===== config.mk =====
export PLATFORM = ihp-sg13g2
export DESIGN_NAME = uart_rx_flat
export DESIGN_NICKNAME = d
export VERILOG_FILES = /design/src/rtl/uart_rx_if.sv /design/src/rtl/uart_rx.sv /design/src/flat_wrapper.sv
export SDC_FILE = /design/constraint.sdc
export NUM_CORES = 1
export LEC_CHECK = 0
export ABC_AREA = 1
export BUFFER_PORTS_ARGS = -buffer_cell sg13g2_buf_2
export CORE_MARGIN = 22
export CORE_UTILIZATION = 54
export CTS_CLUSTER_DIAMETER = 30
export CTS_CLUSTER_SIZE = 5
export DETAILED_ROUTE_END_ITERATION = 8
export PLACE_DENSITY = 0.82
export SYNTH_ARGS = -nofsm -noshare
export SYNTH_HDL_FRONTEND = slang
export SYNTH_SLANG_ARGS = --single-unit
export TNS_END_PERCENT = 30

===== constraint.sdc =====
create_clock -name sys_clk_i -period 1.3 [get_ports sys_clk_i]
set_input_delay 0.325 -clock sys_clk_i [delete_from_list [all_inputs] [get_ports sys_clk_i]]
set_output_delay 0.325 -clock sys_clk_i [all_outputs]
set_load 0.02 [all_outputs]

===== src/rtl/uart_rx_if.sv =====
// Bus between the UART receiver and the CPU load path: serial line in,
// pop/clear strobes in, head byte and status flags out.
interface uart_rx_if;
    logic       uart_rx;
    logic       uart_rd_i;
    logic       uart_clr_i;
    logic [7:0] uart_dat_o;
    logic       uart_valid_o;
    logic       uart_full_o;
    logic       uart_ovf_o;
    logic       uart_ferr_o;

    modport slave (
        input  uart_rx, uart_rd_i, uart_clr_i,
        output uart_dat_o, uart_valid_o, uart_full_o, uart_ovf_o, uart_ferr_o
    );

    modport master (
        output uart_rx, uart_rd_i, uart_clr_i,
        input  uart_dat_o, uart_valid_o, uart_full_o, uart_ovf_o, uart_ferr_o
    );
endinterface


===== src/rtl/uart_rx.sv =====
// 8N1 serial receiver feeding a small show-ahead FIFO read by CPU loads.
// Sticky overflow and framing-error flags are cleared by a clear strobe.
module uart_rx #(
    parameter int CLK_HZ     = 100_000_000,
    parameter int BAUD       = 115200,
    parameter int FIFO_DEPTH = 4
) (
    input  logic       sys_clk_i,
    input  logic       sys_rstn_i,
    uart_rx_if.slave   bus
);
    localparam int CLKS_PER_BIT = CLK_HZ / BAUD;
    localparam int CNT_W        = $clog2(CLKS_PER_BIT);
    localparam int PTR_W        = $clog2(FIFO_DEPTH);
    localparam int CNTF_W       = PTR_W + 1;

    localparam logic [CNT_W-1:0]  BIT_LAST = CNT_W'(CLKS_PER_BIT - 1);
    localparam logic [CNT_W-1:0]  BIT_HALF = CNT_W'(CLKS_PER_BIT / 2 - 1);
    localparam logic [CNTF_W-1:0] DEPTH_C  = CNTF_W'(FIFO_DEPTH);

    typedef enum logic [1:0] {IDLE, START, DATA, STOP} state_t;

    state_t            state;
    logic [CNT_W-1:0]  clk_cnt;
    logic [2:0]        bit_cnt;
    logic [7:0]        shift;
    logic [1:0]        sync_q;
    logic              rx_prev;
    logic              rx_s;
    logic              fall;

    logic [7:0]        mem [FIFO_DEPTH];
    logic [PTR_W-1:0]  wr_ptr;
    logic [PTR_W-1:0]  rd_ptr;
    logic [CNTF_W-1:0] count;
    logic              ovf_q;
    logic              ferr_q;

    logic data_sample;
    logic stop_sample;
    logic push;
    logic frame_err;
    logic empty;
    logic full;
    logic pop;
    logic wr_ok;

    // Two-flop synchronizer; rx_prev gives the previous synchronized level for edge detection.
    always_ff @(posedge sys_clk_i or negedge sys_rstn_i) begin
        if (!sys_rstn_i) begin
            sync_q  <= 2'b11;
            rx_prev <= 1'b1;
        end else begin
            sync_q  <= {sync_q[0], bus.uart_rx};
            rx_prev <= sync_q[1];
        end
    end

    assign rx_s = sync_q[1];
    assign fall = rx_prev & ~rx_s;

    always_ff @(posedge sys_clk_i or negedge sys_rstn_i) begin
        if (!sys_rstn_i) begin
            state   <= IDLE;
            clk_cnt <= '0;
            bit_cnt <= '0;
        end else begin
            case (state)
                IDLE: begin
                    if (fall) begin
                        clk_cnt <= '0;
                        state   <= START;
                    end
                end
                START: begin
                    if (clk_cnt == BIT_HALF) begin
                        if (rx_s) begin
                            state <= IDLE;
                        end else begin
                            clk_cnt <= '0;
                            bit_cnt <= '0;
                            state   <= DATA;
                        end
                    end else begin
                        clk_cnt <= clk_cnt + 1'b1;
                    end
                end
                DATA: begin
                    if (clk_cnt == BIT_LAST) begin
                        clk_cnt <= '0;
                        if (bit_cnt == 3'd7) state <= STOP;
                        else                 bit_cnt <= bit_cnt + 1'b1;
                    end else begin
                        clk_cnt <= clk_cnt + 1'b1;
                    end
                end
                STOP: begin
                    if (clk_cnt == BIT_LAST) begin
                        clk_cnt <= '0;
                        state   <= IDLE;
                    end else begin
                        clk_cnt <= clk_cnt + 1'b1;
                    end
                end
                default: state <= IDLE;
            endcase
        end
    end

    assign data_sample = (state == DATA) && (clk_cnt == BIT_LAST);
    assign stop_sample = (state == STOP) && (clk_cnt == BIT_LAST);
    assign push        = stop_sample & rx_s;
    assign frame_err   = stop_sample & ~rx_s;

    always_ff @(posedge sys_clk_i) begin
        if (data_sample) shift[bit_cnt] <= rx_s;
    end

    // FIFO: a pop frees the slot the push lands in, so push+pop while full is legal.
    assign empty = (count == '0);
    assign full  = (count == DEPTH_C);
    assign pop   = bus.uart_rd_i & ~empty;
    assign wr_ok = push & (~full | pop);

    always_ff @(posedge sys_clk_i) begin
        if (wr_ok) mem[wr_ptr] <= shift;
    end

    always_ff @(posedge sys_clk_i or negedge sys_rstn_i) begin
        if (!sys_rstn_i) begin
            wr_ptr <= '0;
            rd_ptr <= '0;
            count  <= '0;
            ovf_q  <= 1'b0;
            ferr_q <= 1'b0;
        end else begin
            if (wr_ok) wr_ptr <= wr_ptr + 1'b1;
            if (pop)   rd_ptr <= rd_ptr + 1'b1;
            if (wr_ok && !pop)      count <= count + 1'b1;
            else if (!wr_ok && pop) count <= count - 1'b1;

            if (push && full && !pop) ovf_q <= 1'b1;
            else if (bus.uart_clr_i)  ovf_q <= 1'b0;

            if (frame_err)            ferr_q <= 1'b1;
            else if (bus.uart_clr_i)  ferr_q <= 1'b0;
        end
    end

    assign bus.uart_dat_o   = empty ? 8'h00 : mem[rd_ptr];
    assign bus.uart_valid_o = ~empty;
    assign bus.uart_full_o  = full;
    assign bus.uart_ovf_o   = ovf_q;
    assign bus.uart_ferr_o  = ferr_q;
endmodule


===== src/flat_wrapper.sv =====
// flat-port wrapper written by rule: the top's interface ports become plain ports
module uart_rx_flat 
#(
    parameter int CLK_HZ     = 100_000_000,
    parameter int BAUD       = 115200,
    parameter int FIFO_DEPTH = 4
)
  (sys_clk_i, sys_rstn_i, bus_uart_rx, bus_uart_rd_i, bus_uart_clr_i, bus_uart_dat_o, bus_uart_valid_o, bus_uart_full_o, bus_uart_ovf_o, bus_uart_ferr_o);
  uart_rx_if bus_i ();
  input  logic sys_clk_i;
  input  logic sys_rstn_i;
  input wire logic [$bits(bus_i.uart_rx)-1:0] bus_uart_rx;
  input wire logic [$bits(bus_i.uart_rd_i)-1:0] bus_uart_rd_i;
  input wire logic [$bits(bus_i.uart_clr_i)-1:0] bus_uart_clr_i;
  output wire logic [$bits(bus_i.uart_dat_o)-1:0] bus_uart_dat_o;
  output wire logic [$bits(bus_i.uart_valid_o)-1:0] bus_uart_valid_o;
  output wire logic [$bits(bus_i.uart_full_o)-1:0] bus_uart_full_o;
  output wire logic [$bits(bus_i.uart_ovf_o)-1:0] bus_uart_ovf_o;
  output wire logic [$bits(bus_i.uart_ferr_o)-1:0] bus_uart_ferr_o;
  assign bus_i.uart_rx = bus_uart_rx;
  assign bus_i.uart_rd_i = bus_uart_rd_i;
  assign bus_i.uart_clr_i = bus_uart_clr_i;
  assign bus_uart_dat_o = bus_i.uart_dat_o;
  assign bus_uart_valid_o = bus_i.uart_valid_o;
  assign bus_uart_full_o = bus_i.uart_full_o;
  assign bus_uart_ovf_o = bus_i.uart_ovf_o;
  assign bus_uart_ferr_o = bus_i.uart_ferr_o;
  uart_rx #(.CLK_HZ(CLK_HZ), .BAUD(BAUD), .FIFO_DEPTH(FIFO_DEPTH)) u_core (.sys_clk_i(sys_clk_i), .sys_rstn_i(sys_rstn_i), .bus(bus_i));
endmodule

* After elaboration in Yosys (flattened, before gate mapping)
Memory sizes are Yosys's and may differ from the RTL's.
Index checks and enable logic that the tools add are counted.
Widths: inputs -> output; s select.
** Storage, ports and cells
- Memory bits (writable) :: 32
- Memories kept :: 1
- Register bits :: 35
- Output and inout bits :: 12
** Memory list
- u_core.mem :: depth 4, bits a word 8, rd ports 1, clocked after memory_dff 0, write ports 1, RTL line uart_rx.sv:32 : logic [7:0] mem [FIFO_DEPTH];
** Cells by class
- Reductions and logical operators :: 19
- $add $sub $neg :: 6
- Magnitude comparators :: 2
- Bitwise gates (word level) :: 9
- Mux-type cells :: 28
- Equal/unequal tests :: 15
** Operator list (count)
- $mux 10 :: 4
- $pmux 10 s3 :: 1
- $mux 3 :: 6
- $mux 2 :: 6
- $add 10x1->10 const B :: 1
- $eq 10x10->1 const B :: 1
- $eq 10x9->1 const B :: 1
- $ne 2x1->1 const B :: 5
- $reduce_and 5->1 :: 2
- $bwmux 8 :: 1
- $mux 8 :: 1
- $pmux 2 s4 :: 1
- $reduce_bool 2->1 :: 4
- $logic_and 1x1->1 :: 7
- $add 3x1->3 const B :: 2
- $eq 3x3->1 const B :: 2
- $mux 1 :: 6
- $pmux 3 s2 :: 1
- $and 1x1->1 :: 5
- $add 2x1->2 const B :: 2
- $eq 2x2->1 const B :: 2
- $lt 3x4->1 const B :: 1
- $ne 2x2->1 const B :: 2
- $demux 1 s3 :: 1
- other kinds (11) :: 14

* Depth between registers and ports, before layout
- Depth in word-level cells :: 9
- Gate-level depth with buffers :: 11
- Depth with buffers taken out :: 11

* Least setup slack after synthesis
Ideal clock, no wire load.
- Path kind :: register to register
- From :: reg u_core.clk_cnt[0]
- To :: mem u_core.mem[2][6]
- Path slack :: 0.016 ns
- Required time :: 1.174 ns
- Cell stages (with the launch flop) :: 10
- Arrival time :: 1.157 ns
- Path through :: dfrbpq_1 -> nand2_2 -> nor3_2 -> nand4_1 -> nor2_2 -> nand2_2 -> nor3_2 -> buf_8 -> nand2_2 -> o21ai_1
** Between the ends
- Cells in the longest elaborated chain, start to end :: 6
** Ends and longest elaborated chain
- from (decl) :: RTL line uart_rx.sv:24 : logic [CNT_W-1:0] clk_cnt;
- from (signal assigned) :: RTL line uart_rx.sv:85 : clk_cnt <= clk_cnt + 1'b1;
- from (signal assigned) :: RTL line uart_rx.sv:94 : clk_cnt <= clk_cnt + 1'b1;
- from (signal assigned) :: RTL line uart_rx.sv:102 : clk_cnt <= clk_cnt + 1'b1;
- $eq 10x10->1 :: RTL line uart_rx.sv:111 : assign stop_sample = (state == STOP) && (clk_cnt == BIT_LAST);
- $logic_and 1x1->1 :: RTL line uart_rx.sv:111
- $and 1x1->1 :: RTL line uart_rx.sv:112 : assign push = stop_sample & rx_s;
- $and 1x1->1 :: RTL line uart_rx.sv:123 : assign wr_ok = push & (~full | pop);
- $mux 1 :: RTL line uart_rx.sv:126 : if (wr_ok) mem[wr_ptr] <= shift;
- $mux 1 (implied by the code) :: RTL line uart_rx.sv:126
- to (decl) :: RTL line uart_rx.sv:32
No other way between the ends.

* Worst setup path after layout
- From :: reg u_core.clk_cnt[2]
- To :: mem u_core.mem[0][4]
Same word-level chain as after synthesis.

==> results.toml <==
[setup_path]
crit_top_cell = "nor2_2"
worstPathBufferInverterCount = 4
crit_type = "flip-flop to flip-flop"
cpPeakStageDelay_ns = 0.20
arrival_ns = 1.67
cpMaxStageDelayCell = "dfrbpq_2"
worst-path-max-fanout = 8
cp_cell_sequence = "nor2_2, inv_2, nor2_2, nand4_1, buf_2, nor2_2, nand2_2, nor3_2, buf_2, buf_8, nand2_1, o21ai_1"
critPathLaunchType = "flip-flop"
crit_family = "simple AND/OR/NAND/NOR gates"
end_kind = "flip-flop"
crit_required_ns = 1.51

[sta]
slew_violations = 0
max_freq_ghz = 0.687
period_minus_slack_ns = 1.45
finalSetupTns_ns = -3.40
grt_setup_unrepaired = "yes"
skew_ns = 0.00477
hold_violations = 0
setup-violations-final = 42
drv_fanout = 1
slew_headroom_pct = 89.7
worstMarginPinSlew_ns = 0.258
setup_slack_ns = -0.155
fin_crit_sh_pct = 112

[cells_and_area]
drive_above_1_share_pct = 23.9
num-nets-final = 529
mostFrequentLayoutCells = "inv_1, o21ai_1, dfrbpq_1"
layout_commonest_cell = "inv_1"
antenna_cells = 0
stdcell_count = 535
syn2layout_area_growth_pct = 26.1

[grt]
grt_first_pass_wirelength_microns = 16800
grt_max_degree = 17
first_global_vias = 2778
grt_use_total_pct = 6.72
grt-ovfl-total = 0
antenna_found_initial = 0

[status]
status = "complete, but fails checks"
violations = "fanout limit, setup timing"

[drt]
drt_iter0_drc = 292
routed_wl_microns = 11200
postRouteAntennaNets = 0
dr_total_vias = 3057
dr.pass1.iters = 5
drc = 0
via_per_inst = 5.71
wire_per_inst_microns = 20.9

[worst_hold_path]
hold_class = "primary input to flip-flop"

[place]
hpwl_microns = 7490
place.gp.congestion = 0.467
io_buffers = 16
place_inst = 484

[clock_tree]
cts_tree = "built"
clock_latency_ns = 0.34
htreeDepth = 4
cts-root-buf = "buf_4"
postCtsHoldBufs = 0
cts_buffers = 17
path_clk_slew_ns = 0.03
clockBufferDepth = 2
cts.sinks = 67

[yosys]
netlist_area_sq_um = 6070
ys_warn_count = 1
synth-seq-cells = 67
ys_seq_area_share_pct = 54.0
synthCells = 400
synth.distinct_cells = 25
avgSynthCellArea_sq_um = 15.2

[power_and_ir_drop]
pwr-share-clk_pct = 30.3
intPower_mw = 4.04
p_sw_mw = 1.11
swShare_pct = 21.6
p_leak_nw = 255
p_comb_share_pct = 12.6
power-per-cell-area_nw_per_um2 = 673
peakVddDrop_mv = 6.18
seq_power_share_pct = 57.2

[die]
taps = 0
row_count = 27
dieArea_sq_um = 22500
die_h_microns = 150
chipWidth_microns = 150
initial_core_util_pct = 56.4
top_level_ports = 17
core_area_sq_um = 10800

[run]
max_cap_viol_count = 0
## flip-flops by register name, summed over array words and instances (netlist names)
register                count
u_core.mem                 32
u_core.clk_cnt             10
u_core.shift                8
u_core.bit_cnt              3
u_core.count                3
u_core.rd_ptr               2
u_core.state                2
u_core.sync_q               2
u_core.wr_ptr               2
u_core.bus.uart_ferr_o      1
u_core.bus.uart_ovf_o       1
u_core.rx_prev              1
## power groups by stage
stage	combinational, mW	clock (mW)	sequential, mW
CTS	0.593	1.57	2.93
detailed placement	0.568	0	2.95
global placement	0.549	0	2.94
global route	0.725	1.66	2.96
finish	0.648	1.56	2.95
floorplan	0.409	0	2.93
## final timing paths
path	from	depth (start not counted)	endpoint	slack [ns]
min reg2reg	u_core.sync_q[0]	0	u_core.sync_q[1]	0.19
min	bus_uart_rx	2	u_core.sync_q[0]	0.1
max in group asynchronous	sys_rstn_i	2	u_core.state[0]	0.75
max	u_core.clk_cnt[2]	12	u_core.mem[0][4]	-0.15
max reg2reg	u_core.clk_cnt[2]	12	u_core.mem[0][4]	-0.15
min in group asynchronous	sys_rstn_i	1	u_core.clk_cnt[2]	0.22
## per-stage QoR
step / utilization (%) / hold WS (ns) / total power, mW / setup WS, ns / instance area (sq um)
2_1_floorplan: - / 0.184 / 3.34 / 0.0162 / 6360
3_3_place_gp: 61.8 / 0.184 / 3.49 / -0.00757 / 6660
3_5_place_dp: 61.8 / 0.184 / 3.52 / -0.0885 / 6660
4_1_cts: 68.4 / 0.0891 / 5.09 / -0.0861 / 7370
5_1_grt: 71.1 / 0.0678 / 5.34 / -0.202 / 7660
6_report: 71.1 / 0.0959 / 5.16 / -0.155 / 7660
## final cells by class
type,instances,area [sq um]
Sequential cell,67,3290
Fill cell,460,3120
Multi-Input combinational cell,259,2460
Timing Repair Buffer,77,795
Clock buffer,17,392
Inverter,62,363
Tie cell,40,290
Clock inverter,13,70.8
## synthesized netlist by cell type
library cell  instances  area [sq um]
nor2_1               34           247
inv_1                60           327
nand4_1               4          43.5
xor2_1                2          29.0
a21o_1                1          12.7
xnor2_1               6          87.1
inv_4                 1          10.9
o21ai_1              62           562
nand2_2               8          87.1
and2_1                1          9.07
nor2b_1               4          36.3
dfrbpq_1             67          3280
nand2b_1              6          54.4
tiehi                 1          7.26
nor2_2                5          54.4
buf_4                 1          14.5
buf_1                 6          43.5
nor3_1                6          54.4
buf_8                 4          94.3
nor4_1                1          10.9
a21oi_1              44           399
nand2_1              60           435
inv_2                 1          7.26
nand3_1              11          99.8
nor3_2                4          65.3
## routing by layer
layer | global-route usage (%) | up-vias | wire [microns]
Metal5 | 0 | - | 2
Metal4 | 0.189 | 2 | 649
Metal2 | 19.2 | 1369 | 6430
Metal1 | - | 1564 | -
Metal3 | 8.87 | 122 | 4090
## cell families (layout without fill, tap and decap cells)
| family | after synthesis | after routing | synth area share [%] |
|---|---|---|---|
| AO/OA/AOI/OAI | 107 | 107 | 16.0 |
| XOR/XNOR | 8 | 8 | 1.91 |
| buffers and inverters | 73 | 169 | 8.18 |
| flip-flops | 67 | 67 | 54.0 |
| other | 1 | 40 | 0.119 |
| AND/OR/NAND/NOR | 144 | 144 | 19.7 |
## what timing repair did
item / CTS / global route
gates cloned: 0 / 0
gates resized for setup: 33 / 57
endpoints found under the setup margin: 42 / 67
setup buffers: 16 / 8
endpoints found under the hold margin: 0 / 0
pin swaps: 9 / 14
Note: power is estimated with default switching activity, not from simulation.
